--- src/rtl/conv_result_writer.sv ---
// Convolution result writer: buffers engine results in a FWFT FIFO and drains them as DMA write bursts.
// Optional macro CONV_WR_RELU_EN clamps negative results to zero as they enter the FIFO.
module conv_result_writer #(
  parameter int DEPTH     = 8,
  parameter int BURST_LEN = 4,
  parameter int ADDR_W    = 16,
  parameter int CNT_W     = 16
) (
  input  logic              clk,
  input  logic              rst,
  input  logic              start,
  input  logic [ADDR_W-1:0] cfg_base,
  input  logic [CNT_W-1:0]  cfg_count,
  input  logic [31:0]       res_data,
  input  logic              res_valid,
  output logic              res_ready,
  output logic [31:0]       dma_wdata,
  output logic [ADDR_W-1:0] dma_waddr,
  output logic              dma_wvalid,
  input  logic              dma_wready,
  output logic              dma_wlast,
  output logic              busy,
  output logic              done
);

  // state | meaning
  // IDLE  | waiting for start
  // RUN   | accepting results, waiting for enough data to form a burst
  // BURST | issuing the latched number of write beats
  // FIN   | one-cycle done pulse
  localparam logic [1:0] S_IDLE  = 2'd0;
  localparam logic [1:0] S_RUN   = 2'd1;
  localparam logic [1:0] S_BURST = 2'd2;
  localparam logic [1:0] S_FIN   = 2'd3;

  localparam int PW = $clog2(DEPTH);
  localparam int OW = PW + 1;
  localparam int BW = $clog2(BURST_LEN + 1);

  logic [1:0]        state_q, state_d;
  logic [ADDR_W-1:0] base_q, base_d;
  logic [CNT_W-1:0]  count_q, count_d;
  logic [CNT_W-1:0]  acc_q, acc_d;
  logic [CNT_W-1:0]  sent_q, sent_d;
  logic [BW-1:0]     blen_q, blen_d;
  logic [BW-1:0]     beat_q, beat_d;
  logic [PW-1:0]     wptr_q, wptr_d;
  logic [PW-1:0]     rptr_q, rptr_d;
  logic [OW-1:0]     occ_q, occ_d;
  logic [31:0]       mem_q [DEPTH];

  logic              full, in_xfer, push, pop, last_beat, burst_go;
  logic [CNT_W-1:0]  remaining, want;
  logic [31:0]       wr_val;

`ifdef CONV_WR_RELU_EN
  assign wr_val = res_data[31] ? 32'h0000_0000 : res_data;
`else
  assign wr_val = res_data;
`endif

  assign full       = (occ_q == OW'(DEPTH));
  assign in_xfer    = (state_q == S_RUN) || (state_q == S_BURST);
  assign res_ready  = in_xfer && !full && (acc_q < count_q);
  assign push       = res_valid && res_ready;
  assign dma_wvalid = (state_q == S_BURST);
  assign pop        = dma_wvalid && dma_wready;
  assign last_beat  = (beat_q == blen_q - BW'(1));

  // Head of the FIFO and the address only change on a pop, so they hold under backpressure.
  assign dma_wdata  = dma_wvalid ? mem_q[rptr_q] : 32'h0;
  assign dma_waddr  = dma_wvalid ? base_q + (ADDR_W'(sent_q) << 2) : '0;
  assign dma_wlast  = dma_wvalid && last_beat;
  assign busy       = in_xfer;
  assign done       = (state_q == S_FIN);

  assign remaining  = count_q - sent_q;
  assign want       = (remaining < CNT_W'(BURST_LEN)) ? remaining : CNT_W'(BURST_LEN);
  assign burst_go   = (remaining != '0) && (CNT_W'(occ_q) >= want);

  always_comb begin
    state_d = state_q;
    base_d  = base_q;
    count_d = count_q;
    acc_d   = push ? acc_q + CNT_W'(1) : acc_q;
    sent_d  = sent_q;
    blen_d  = blen_q;
    beat_d  = beat_q;
    wptr_d  = push ? wptr_q + PW'(1) : wptr_q;
    rptr_d  = pop ? rptr_q + PW'(1) : rptr_q;
    occ_d   = occ_q + OW'(push) - OW'(pop);
    case (state_q)
      S_IDLE: begin
        if (start) begin
          base_d  = cfg_base;
          count_d = cfg_count;
          acc_d   = '0;
          sent_d  = '0;
          state_d = (cfg_count == '0) ? S_FIN : S_RUN;
        end
      end
      S_RUN: begin
        if (burst_go) begin
          state_d = S_BURST;
          blen_d  = BW'(want);
          beat_d  = '0;
        end
      end
      S_BURST: begin
        if (pop) begin
          sent_d = sent_q + CNT_W'(1);
          beat_d = beat_q + BW'(1);
          if (last_beat) begin
            state_d = (sent_q + CNT_W'(1) == count_q) ? S_FIN : S_RUN;
          end
        end
      end
      default: state_d = S_IDLE;
    endcase
  end

  always_ff @(posedge clk) begin
    if (!rst) begin
      state_q <= S_IDLE;
      base_q  <= '0;
      count_q <= '0;
      acc_q   <= '0;
      sent_q  <= '0;
      blen_q  <= '0;
      beat_q  <= '0;
      wptr_q  <= '0;
      rptr_q  <= '0;
      occ_q   <= '0;
    end else begin
      state_q <= state_d;
      base_q  <= base_d;
      count_q <= count_d;
      acc_q   <= acc_d;
      sent_q  <= sent_d;
      blen_q  <= blen_d;
      beat_q  <= beat_d;
      wptr_q  <= wptr_d;
      rptr_q  <= rptr_d;
      occ_q   <= occ_d;
    end
  end

  // Storage needs no reset; pointers and occupancy define validity.
  always_ff @(posedge clk) begin
    if (push) mem_q[wptr_q] <= wr_val;
  end

endmodule

--- config.mk ---
export PLATFORM = asap7
export DESIGN_NAME = conv_result_writer
export DESIGN_NICKNAME = d
export VERILOG_FILES = /design/src/rtl/conv_result_writer.sv
export SDC_FILE = /design/constraint.sdc
export NUM_CORES = 1
export LEC_CHECK = 0
export BUFFER_PORTS_ARGS = -buffer_cell BUFx2_ASAP7_75t_R
export CORE_MARGIN = 1.5
export CORE_UTILIZATION = 60
export CORNER = TC
export DETAILED_ROUTE_END_ITERATION = 7
export GPL_ROUTABILITY_DRIVEN = 0
export PLACE_DENSITY = 0.81
export SLEW_MARGIN = 20
export SYNTH_ARGS = -nofsm -noshare
export SYNTH_HDL_FRONTEND = slang
export SYNTH_SLANG_ARGS = --single-unit
--- constraint.sdc ---
# times in ps, capacitances in fF
create_clock -name clk -period 1590 [get_ports clk]
set_input_delay 318 -clock clk [delete_from_list [all_inputs] [get_ports clk]]
set_output_delay 318 -clock clk [all_outputs]
set_load 3 [all_outputs]
==> results of run 1 <==
## report_power, final
part | leakage [nW] | switching [mW] | internal [mW]
sequential | 74.2 | 0.0367 | 0.325
clock | 13.4 | 0.0918 | 0.116
combinational | 180 | 0.115 | 0.140
## stage by stage
stage          instance area (sq um)  hold slack (ps)
6_report                       276.0            60.32
3_5_place_dp                   265.2            59.40
3_3_place_gp                   265.2            58.43
4_1_cts                        275.7            60.27
5_1_grt                        276.0            62.90
2_1_floorplan                  261.6            55.87
## area by class of cell
type	instances	share of cell area [%]
clock buffer	72	3.667
multi-input combinational	1392	51.69
clock inverter	4	0.1215
tap	152	1.606
sequential	341	36.05
inverter	194	3.085
timing repair buffer	137	3.788
## worst paths after layout
path,endpoint,cells after the start,start,slack [ps]
worst max-delay path,dma_waddr[15],18,sent_q[0]$_SDFFE_PN0P_,550
worst max register to register,mem_q[4][30]$_DFFE_PP_,11,count_q[1]$_SDFFE_PN0P_,946
worst min register to register,sent_q[15]$_SDFFE_PN0P_,1,sent_q[15]$_SDFFE_PN0P_,60
worst min-delay path,sent_q[15]$_SDFFE_PN0P_,1,sent_q[15]$_SDFFE_PN0P_,60
## kinds of logic after synthesis
family	count (synthesis)
simple gates	751
compound gates	554
flops	341
buf+inv	340
xor+xnor	59
fa+ha+maj	28
## per-layer routing
metal | track usage [%] | vias to the layer above | part of all wire (%)
M5 | 2.539 | 0 | 3.9
M7 | 0 | - | 0
M2 | 24.03 | 9910 | 38
M4 | 2.408 | 176 | 9.0
M6 | 0 | 0 | 0
M3 | 21.72 | 918 | 49
M1 | - | 7030 | -
## state kept, by name, summed over array words and instances, names as in the netlist, named ones only
| register | count |
|---|---|
| sent_q | 16 |
| occ_q | 4 |
| rptr_q | 3 |
| count_q | 16 |
| state_q | 2 |
| blen_q | 3 |
| wptr_q | 3 |
| acc_q | 16 |
| base_q | 16 |
| beat_q | 3 |
| mem_q | 256 |
## worst max-delay path, cell delays in order (launching register included)
cell and delay [ps]:
DFFHQNx1_ASAP7_75t_R 84, OR2x2_ASAP7_75t_R 41, FAx1_ASAP7_75t_R 35, INVx1_ASAP7_75t_R 20, MAJx2_ASAP7_75t_R 32, MAJx2_ASAP7_75t_R 30, FAx1_ASAP7_75t_R 28, FAx1_ASAP7_75t_R 36
INVx1_ASAP7_75t_R 22, FAx1_ASAP7_75t_R 30, MAJx2_ASAP7_75t_R 37, MAJx2_ASAP7_75t_R 31, MAJx2_ASAP7_75t_R 30, MAJx2_ASAP7_75t_R 31, MAJx2_ASAP7_75t_R 30, MAJx2_ASAP7_75t_R 28
XNOR2x2_ASAP7_75t_R 29, AND2x2_ASAP7_75t_R 19, BUFx2_ASAP7_75t_R 24
## layout by cell type, fill, tap and decap left out, types with 36 or more instances in the layout
cell,Yosys,layout
AND2x2_ASAP7_75t_R,57,57
AND3x1_ASAP7_75t_R,72,72
BUFx2_ASAP7_75t_R,138,134
BUFx8_ASAP7_75t_R,0,36
DFFHQNx1_ASAP7_75t_R,341,339
INVx1_ASAP7_75t_R,194,192
NAND2x1_ASAP7_75t_R,453,453
OA211x2_ASAP7_75t_R,179,179
OA21x2_ASAP7_75t_R,267,267
OR3x1_ASAP7_75t_R,87,87
XNOR2x2_ASAP7_75t_R,38,38
==> metrics, run 1 <==
outcome finished, violations left; violated checks max-slew violations; largest family of logic cells by synthesized area simple AND/OR/NAND/NOR gates; xor-xnor portion of the synthesized cell area under 10%; post-route clock skew between 7 and 8 ps; synthesized-area fraction occupied by adder cells roughly 1.6%; warnings from Yosys 1; average instance area after synthesis about 0.13 sq um; Antenna Nets Post-Route 0; post-synthesis net count around 2.1k; master cell of the clock root buffer BUFx4_ASAP7_75t_R; type of destination of the critical path output port; Die Area between 500 and 600 sq um; Setup WS pre-CTS between 600 and 700 ps; type of element launching the critical path flop; filler instances between 2k and 2.5k; vertical die dimension ~24 um; synth cell count leaders 453 x NAND2x1_ASAP7_75t_R, 341 x DFFHQNx1_ASAP7_75t_R, 267 x OA21x2_ASAP7_75t_R, 194 x INVx1_ASAP7_75t_R, 179 x OA211x2_ASAP7_75t_R; final net count around 2.2k; CTS buffer count 41; CTS tree built; kind of critical path flop to output port; Setup WS post-layout around 550 ps; HPWL reported at the end of detailed placement 3.156 mm; IO Pins 122; count of cell types in the netlist 44; share of async-settable or async-resettable flops after synthesis 0%; most common cell in the netlist NAND2x1_ASAP7_75t_R; non-filler cells, final around 2.3k; pin count of the biggest net entering global routing 113; DRC Markers 0; Period Utilization, post-route 65.40%; number of pins exceeding their max-slew limit in the final report 34; Rows 76; first-pass GRT wire length slightly below 8 mm; Pre-Repair DR Iteration Count 5; sequential cell area roughly 100 sq um; detailed router's first-iteration violation count 444; fraction of the mapped netlist area in compound gates 23.61%; ranking of synthesized cells by area DFFHQNx1_ASAP7_75t_R 38%, NAND2x1_ASAP7_75t_R 15%, OA21x2_ASAP7_75t_R 10%; Max-Cap Viols 0; relative slew slack -5.031%; number of global-route vias before repair approximately 16k; effective utilization at floorplan about three fifths; post-route M2 wirelength between 1.5 and 2 mm; Placeable Area 427.7 sq um; max frequency a little under 1000 MHz; GRT overflow 0; total standard cell area after synthesis 261.6 sq um; final core area utilization between 60 and 70%; Clk pin slew, worst setup/hold paths ~15 ps; basic-gate share of the synthesized area counting and, or, nand and nor cells 25.68%; overall global routing resource usage between 10% and 20%; RSZ-0062 raised after global routing false; final setup TNS 0 ps; number of flip-flops and latches in the synthesized netlist between 300 and 400; buffers added on ports approximately 120; slew at the pin with the worst max-slew slack around 340 ps; maximum net fanout on the critical path 12; Cells after Synth 2073; maximum root-to-sink buffer count 3; Critical Path RT roughly 1300 ps; IR drop worst, VDD 1.172 mV; Ant. Diodes 0; number of placed instances, taps included 2214; fraction of final layout cells with drive strength greater than 1 roughly two fifths; vias per std cell 7.868; post-layout total power just over 0.8 mW; via count 18.03k; number of buffers added for setup after CTS 0; total wire length after detailed routing between 5 and 6 mm; share of synthesized area occupied by flip-flops and latches a little under two fifths; type of the worst min-delay path flop to flop; number of hold violations in the final report 0; area of the multi-input gates about 140 sq um; CTS H-tree lvls 2; Area Growth Syn to Fin 5.489%; area leader, netlist DFFHQNx1_ASAP7_75t_R; clock period minus final worst setup slack just over 1000 ps; worst skew pair latency between 100 and 150 ps; share of the synthesized area in the top cell type between 30% and 40%; count of endpoints failing setup in the final report 0; average detailed-routed wire length per instance about 2.2 um; Resize count post-CTS 0; Primary FF master, synth DFFHQNx1_ASAP7_75t_R; sinks on the clock net 341; leakage between 200 and 300 nW; routed wire length on M3 ~2.5 mm; PwrDens 2987 nW/um^2; Detail Route M4 WL ~460 um; CP arrival just over 700 ps; width of the die around 24 um; cts hold-fix bufs 0
Power figures use the tool's default switching activity.
==> inputs of run 2 (changes only) <==
==> constraint.sdc (replaced) <==
# times in ps, capacitances in fF
create_clock -name clk -period 985 [get_ports clk]
set_input_delay 197 -clock clk [delete_from_list [all_inputs] [get_ports clk]]
set_output_delay 197 -clock clk [all_outputs]
set_load 3 [all_outputs]
==> run 2 against run 1 <==
  * The run now ends clean
  * Hold slack worse by 1.6 ps
  * Die area stayed put
  * Critical path depth stayed put
  * Wire length is 0.40% higher
  * Sequential power is 61% higher
  * Sequential share of layout area is 0.23 points lower
  * Critical path type unchanged
  * Critical endpoint unchanged
  * Highest routed layer unchanged
==> metrics, run 2 (synthesis results as in run 1) <==
outcome finished clean (was finished, violations left); RSZ-0062 raised after global routing false (unchanged); maximum net fanout on the critical path 12 (unchanged); overall global routing resource usage 10.45% (was 10.43%); non-filler cells, final 2294 (was 2292); average detailed-routed wire length per instance 2.211 um (was 2.204 um); R2R setup slack 341 ps (was 946 ps); CTS tree built (unchanged); Largest register FFs 256 (unchanged); HPWL reported at the end of detailed placement 3.187 mm (was 3.156 mm); buffers added on ports 121 (unchanged); Antenna Nets Post-Route 0 (unchanged); IO Pins 122 (unchanged); Die Area 570.3 sq um (unchanged); max frequency 1082 MHz; Pre-Repair DR Iteration Count 5 (unchanged); kind of critical path flop to output port (unchanged); number of placed instances, taps included 2214 (unchanged); most frequent cells in the layout 453 x NAND2x1_ASAP7_75t_R, 339 x DFFHQNx1_ASAP7_75t_R, 267 x OA21x2_ASAP7_75t_R, 192 x INVx1_ASAP7_75t_R, 179 x OA211x2_ASAP7_75t_R (unchanged); number of hold violations in the final report 0 (unchanged); Max-Cap Viols 0 (unchanged); number of global-route vias before repair 16.12k (was 16.32k); filler instances 2206 (was 2196); via count 18.21k (was 18.03k); worst skew pair latency 102 ps (was 103 ps); sinks on the clock net 341 (unchanged); commonest non-fill, non-tap cell in the layout NAND2x1_ASAP7_75t_R (unchanged); Resize count post-CTS 0 (unchanged); Rows 76 (unchanged); effective utilization at floorplan 61.16% (unchanged); Critical Path RT 788 ps (was 1272 ps); slew at the pin with the worst max-slew slack 253.1 ps (was 336.1 ps); width of the die 23.88 um (unchanged); type of destination of the critical path output port (unchanged); Ant. Diodes 0 (unchanged); final setup TNS 0 ps (unchanged); detailed router's first-iteration violation count 403 (was 444); relative slew slack 20.91% (was -5.031%); DRC Markers 0 (unchanged); CTS H-tree lvls 2 (unchanged); CTS buffer count 41 (unchanged); leakage 271.8 nW (was 267.5 nW); final net count 2187 (was 2183); total wire length after detailed routing 5.072 mm (was 5.052 mm); Period Utilization, post-route 93.86%; first-pass GRT wire length 7.911 mm (was 7.920 mm); master cell of the clock root buffer BUFx4_ASAP7_75t_R (unchanged); pin count of the biggest net entering global routing 97 (was 113); GRT overflow 0 (unchanged); type of element launching the critical path flop (unchanged); count of endpoints failing setup in the final report 0 (unchanged); CP arrival 728 ps (was 722 ps); register containing the most flip-flops in the final layout mem_q (unchanged); number of pins exceeding their max-slew limit in the final report 0 (was 34); type of the worst min-delay path flop to flop (unchanged); vertical die dimension 23.88 um (unchanged); fraction of final layout cells with drive strength greater than 1 39.08% (was 39.02%); maximum root-to-sink buffer count 3 (unchanged); cts hold-fix bufs 0 (unchanged); Area Growth Syn to Fin 6.153% (was 5.489%); Clk pin slew, worst setup/hold paths 15 ps (about the same); vias per std cell 7.939 (was 7.868); Placeable Area 427.7 sq um (unchanged); IR drop worst, VDD 2.137 mV (was 1.172 mV); clock period minus final worst setup slack between 900 and 1000 ps; PwrDens 4841 nW/um^2 (was 2987 nW/um^2); number of buffers added for setup after CTS 0 (unchanged); post-route clock skew 7.790 ps (was 7.480 ps)
run 2: area by class of cell:
cell class	instances	area [sq um]	area share, %
multi-input cells	1392	142.6	51.36
repair buffers	141	11.56	4.163
inverters	194	8.515	3.066
well taps	152	4.432	1.596
flip-flops and latches	341	99.48	35.82
clock inverters	2	0.4228	0.1523
clock buffers	72	10.66	3.838
run 2: critical path, stage by stage (launching register included):
cell and delay [ps]:
DFFHQNx1_ASAP7_75t_R 85, OR2x2_ASAP7_75t_R 42, FAx1_ASAP7_75t_R 37, INVx1_ASAP7_75t_R 20
MAJx2_ASAP7_75t_R 32, MAJx2_ASAP7_75t_R 30, FAx1_ASAP7_75t_R 28, FAx1_ASAP7_75t_R 38
INVx1_ASAP7_75t_R 23, FAx1_ASAP7_75t_R 30, MAJx2_ASAP7_75t_R 37, MAJx2_ASAP7_75t_R 32
MAJx2_ASAP7_75t_R 30, MAJx2_ASAP7_75t_R 31, MAJx2_ASAP7_75t_R 30, MAJx2_ASAP7_75t_R 28
XNOR2x2_ASAP7_75t_R 29, AND2x2_ASAP7_75t_R 20, BUFx2_ASAP7_75t_R 25
run 2: worst paths after layout:
check,end,depth (start not counted),from
worst min-delay path,acc_q[1]$_SDFF_PN0_,1,acc_q[1]$_SDFF_PN0_
worst max-delay path,dma_waddr[15],18,sent_q[0]$_SDFFE_PN0P_
worst min register to register,acc_q[1]$_SDFF_PN0_,1,acc_q[1]$_SDFF_PN0_
worst max register to register,mem_q[4][29]$_DFFE_PP_,11,count_q[1]$_SDFFE_PN0P_
run 2: layer usage:
metal / vias up / part of all wire [%] / GRT usage (%) / wire length [um]
M1: 7035 / - / - / -
M2: 10030 / 37 / 24.07 / 1876
M3: 977 / 50 / 21.97 / 2526
M4: 171 / 9.5 / 2.020 / 484
M5: 0 / 3.6 / 2.616 / 183
M6: 0 / 0 / 0 / 0
M7: - / 0 / 0 / 0
run 2: through the flow:
step	cell area [sq um]	hold WS, ps	power (mW)	utilization (%)	setup slack (ps)
after floorplan	261.6	55.87	0.9564	-	223.3
after global placement	265.5	58.71	1.000	62.06	179.6
after detailed placement	265.5	58.33	1.006	62.06	168.8
after CTS	276.5	59.04	1.345	64.65	56.84
after global routing	277.7	62.00	1.383	64.93	30.30
final	277.7	58.72	1.344	64.93	60.45
run 2: power breakdown:
group	leakage [nW]	internal (mW)	switching, mW	total [mW]
logic	183	0.226	0.187	0.414
registers	74.2	0.525	0.0583	0.583
clock network	14.3	0.201	0.147	0.348
total	272	0.952	0.392	1.34
==> inputs of run 3 (changes only) <==
--- a/config.mk
+++ b/config.mk
@@ -12,6 +12,7 @@
 export DETAILED_ROUTE_END_ITERATION = 7
 export GPL_ROUTABILITY_DRIVEN = 0
 export PLACE_DENSITY = 0.81
+export RECOVER_POWER = 100
 export SLEW_MARGIN = 20
 export SYNTH_ARGS = -nofsm -noshare
 export SYNTH_HDL_FRONTEND = slang
==> constraint.sdc (replaced) <==
# times in ps, capacitances in fF
create_clock -name clk -period 985 [get_ports clk]
set_input_delay 147.75 -clock clk [delete_from_list [all_inputs] [get_ports clk]]
set_output_delay 147.75 -clock clk [all_outputs]
set_load 3 [all_outputs]
==> run 3 against run 2 <==
  * The flow now finishes with violations (max-slew violations)
  * Register-to-register slack worse by 78 ps
  * Core utilization fell by 0.81 points
  * Sequential power is essentially flat
  * Non-clock buffer count shrank 6
  * Total power down 2.9%
  * Clock-buffer cell count is 6 lower
  * Design area shrank 1.3%
  * Via count down 2.3%
  * Sequential share of layout area rose by 0.46 points
  * Clock skew up 0.83 ps
  * Critical path type unchanged
  * Critical endpoint unchanged
==> metrics, run 3 (synthesis results as in run 1) <==
CTS H-tree lvls 2 (unchanged); fraction of final layout cells with drive strength greater than 1 38.62% (was 39.08%); max frequency 1149 MHz (was 1082 MHz); Placeable Area 427.7 sq um (unchanged); clock period minus final worst setup slack 870.5 ps (was 924.5 ps); total wire length after detailed routing 4.988 mm (was 5.072 mm); buffers added on ports 121 (unchanged); IR drop worst, VDD 2.014 mV (was 2.137 mV); sinks on the clock net 341 (unchanged); master cell of the clock root buffer BUFx4_ASAP7_75t_R (unchanged); cts hold-fix bufs 0 (unchanged); maximum root-to-sink buffer count 3 (unchanged); Period Utilization, post-route 88.37% (was 93.86%); Antenna Nets Post-Route 0 (unchanged); Design Area, Final 274.2 sq um (was 277.7 sq um); via count 17.79k (was 18.21k); Die Area 570.3 sq um (unchanged); most frequent cells in the layout 454 x NAND2x1_ASAP7_75t_R, 339 x DFFHQNx1_ASAP7_75t_R, 267 x OA21x2_ASAP7_75t_R, 193 x INVx1_ASAP7_75t_R, 179 x OA211x2_ASAP7_75t_R (was 453 x NAND2x1_ASAP7_75t_R, 339 x DFFHQNx1_ASAP7_75t_R, 267 x OA21x2_ASAP7_75t_R, 192 x INVx1_ASAP7_75t_R, 179 x OA211x2_ASAP7_75t_R); Rows 76 (unchanged); vertical die dimension 23.88 um (unchanged); kind of critical path flop to output port (unchanged); post-route clock skew 8.622 ps (was 7.790 ps); routed wire length on M3 2.483 mm (was 2.526 mm); effective utilization at floorplan 61.16% (unchanged); CTS tree built (unchanged); post-route M2 wirelength 1.877 mm (was 1.876 mm); Hold EP acc_q[1]$_SDFF_PN0_ (unchanged); count of endpoints failing setup in the final report 0 (unchanged); most common cell type on the critical path MAJx2_ASAP7_75t_R (unchanged); number of global-route vias before repair 16.02k (was 16.12k); first-pass GRT wire length 7.883 mm (was 7.911 mm); average detailed-routed wire length per instance 2.185 um (was 2.211 um); type of destination of the critical path output port (unchanged); Worst Hold Launch acc_q[1]$_SDFF_PN0_ (unchanged); CTS buffer count 41 (unchanged); WHS 59.50 ps (was 58.72 ps); final setup TNS 0 ps (unchanged); detailed router's first-iteration violation count 452 (was 403); worst skew pair latency 104 ps (was 102 ps); register containing the most flip-flops in the final layout mem_q (unchanged); Detail Route M4 WL 455 um (was 484 um); share of total power in combinational logic 31.3% (was 30.8%); highest metal layer with signal wires M5 (unchanged); CP arrival 723 ps (was 728 ps); slew at the pin with the worst max-slew slack 426.6 ps (was 253.1 ps); delay of the slowest cell on the worst path 86 ps (was 85 ps); number of hold violations in the final report 0 (unchanged); PwrDens 4759 nW/um^2 (was 4841 nW/um^2); IO Pins 122 (unchanged); Resize count post-CTS 0 (unchanged); Ant. Diodes 0 (unchanged); type of the worst min-delay path flop to flop (unchanged); overall global routing resource usage 10.35% (was 10.45%); final core area utilization 64.11% (was 64.93%); Switching Fraction 29.57% (was 29.19%); leakage 264.5 nW (was 271.8 nW); Clk pin slew, worst setup/hold paths 16 ps (was 15 ps); Largest register FFs 256 (unchanged); startpoint of the most critical register-to-register path state_q[1]$_SDFFE_PN0P_ (was count_q[1]$_SDFFE_PN0P_); violated checks max-slew violations; Critical Path RT 837 ps (was 788 ps); cell depth of the worst hold path 1 (unchanged); fraction of power consumed by the clock network 23.9% (was 25.9%); RSZ-0062 raised after global routing false (unchanged); vias per std cell 7.792 (was 7.939); DRC Markers 0 (unchanged); instance area at placement 265.2 sq um (was 265.5 sq um); net switching power 0.3859 mW (was 0.3924 mW); pin count of the biggest net entering global routing 135 (was 97); number of pins exceeding their max-slew limit in the final report 87 (was 0); maximum net fanout on the critical path 12 (unchanged); Area Growth Syn to Fin 4.821% (was 6.153%); library cell contributing the largest single delay on the critical path DFFHQNx1_ASAP7_75t_R (unchanged); relative slew slack -33.32% (was 20.91%); worst path cell trace OR2x2 > FAx1 > INVx1 > MAJx2 > MAJx2 > FAx1 > FAx1 > INVx1 > FAx1 > MAJx2 > MAJx2 > MAJx2 > MAJx2 > MAJx2 > MAJx2 > XNOR2x2 > AND2x2 > BUFx2 (unchanged); number of buffers added for setup after CTS 0 (unchanged); type of element launching the critical path flop (unchanged); HPWL reported at the end of detailed placement 3.156 mm (was 3.187 mm); Int Power 0.9188 mW (was 0.9517 mW); Max-Cap Viols 0 (unchanged); final net count 2181 (was 2187); R2R setup slack 263 ps (was 341 ps); GRT overflow 0 (unchanged); worst reg2reg path endpoint occ_q[2]$_SDFF_PN0_ (was mem_q[4][29]$_DFFE_PP_); sequential power share 44.9% (was 43.4%); Pre-Repair DR Iteration Count 4 (was 5); commonest non-fill, non-tap cell in the layout NAND2x1_ASAP7_75t_R (unchanged); outcome finished, violations left (was finished clean); cell count of the worst reg-to-reg path 10 (was 11); filler instances 2275 (was 2206); width of the die 23.88 um (unchanged)
==> run 3: layout make-up <==
| cell class | instances | area [sq um] | share of cell area, % |
|---|---|---|---|
| clock buffers | 66 | 9.113 | 3.323 |
| repair buffers | 135 | 10.03 | 3.658 |
| multi-input cells | 1392 | 142.4 | 51.93 |
| flip-flops and latches | 341 | 99.48 | 36.28 |
| inverters | 194 | 8.500 | 3.100 |
| well taps | 152 | 4.432 | 1.616 |
| clock inverters | 3 | 0.2624 | 0.09570 |
==> run 3: per-stage QoR <==
stage          worst slack [ps]  total power, mW  instances
2_1_floorplan             272.6           0.9564       2073
3_5_place_dp              227.7            1.004       2214
4_1_cts                   111.0            1.307       2283
3_3_place_gp              229.6           0.9993       2214
5_1_grt                   82.20            1.345       2283
6_report                  114.5            1.305       2283
==> run 3: worst max path at each step <==
stage,start,end,slack [ps],depth (start not counted)
6_report,sent_q[0]$_SDFFE_PN0P_,dma_waddr[15],115,18
5_1_grt,sent_q[0]$_SDFFE_PN0P_,dma_waddr[15],82,18
4_1_cts,sent_q[0]$_SDFFE_PN0P_,dma_waddr[15],111,18
3_5_place_dp,sent_q[0]$_SDFFE_PN0P_,dma_waddr[15],228,18
3_3_place_gp,sent_q[0]$_SDFFE_PN0P_,dma_waddr[15],230,18
2_1_floorplan,sent_q[0]$_SDFFE_PN0P_,dma_waddr[15],273,18
==> run 3: power by group through the flow <==
| stage | Combinational (mW) | Sequential (mW) | Clock, mW |
|---|---|---|---|
| final | 0.408 | 0.585 | 0.311 |
| after global routing | 0.428 | 0.589 | 0.328 |
| after CTS | 0.408 | 0.586 | 0.314 |
| after detailed placement | 0.406 | 0.599 | 0 |
| after global placement | 0.402 | 0.598 | 0 |
| after floorplan | 0.369 | 0.587 | 0 |
==> run 3: per-layer routing <==
metal | vias up | global-route usage [%]
M1 | 7017 | -
M2 | 9737 | 23.86
M3 | 885 | 21.68
M4 | 150 | 2.435
M5 | 0 | 2.250
M6 | 0 | 0
M7 | - | 0
==> run 3: worst max-delay path: cells and delay by family (launching register included) <==
kind	cells	cell delay, ps
buffers and inverters	3	66
adders and majority gates	12	376
xor gates and xnor gates	1	29
and+or+nand+nor	2	60
DFF	1	86
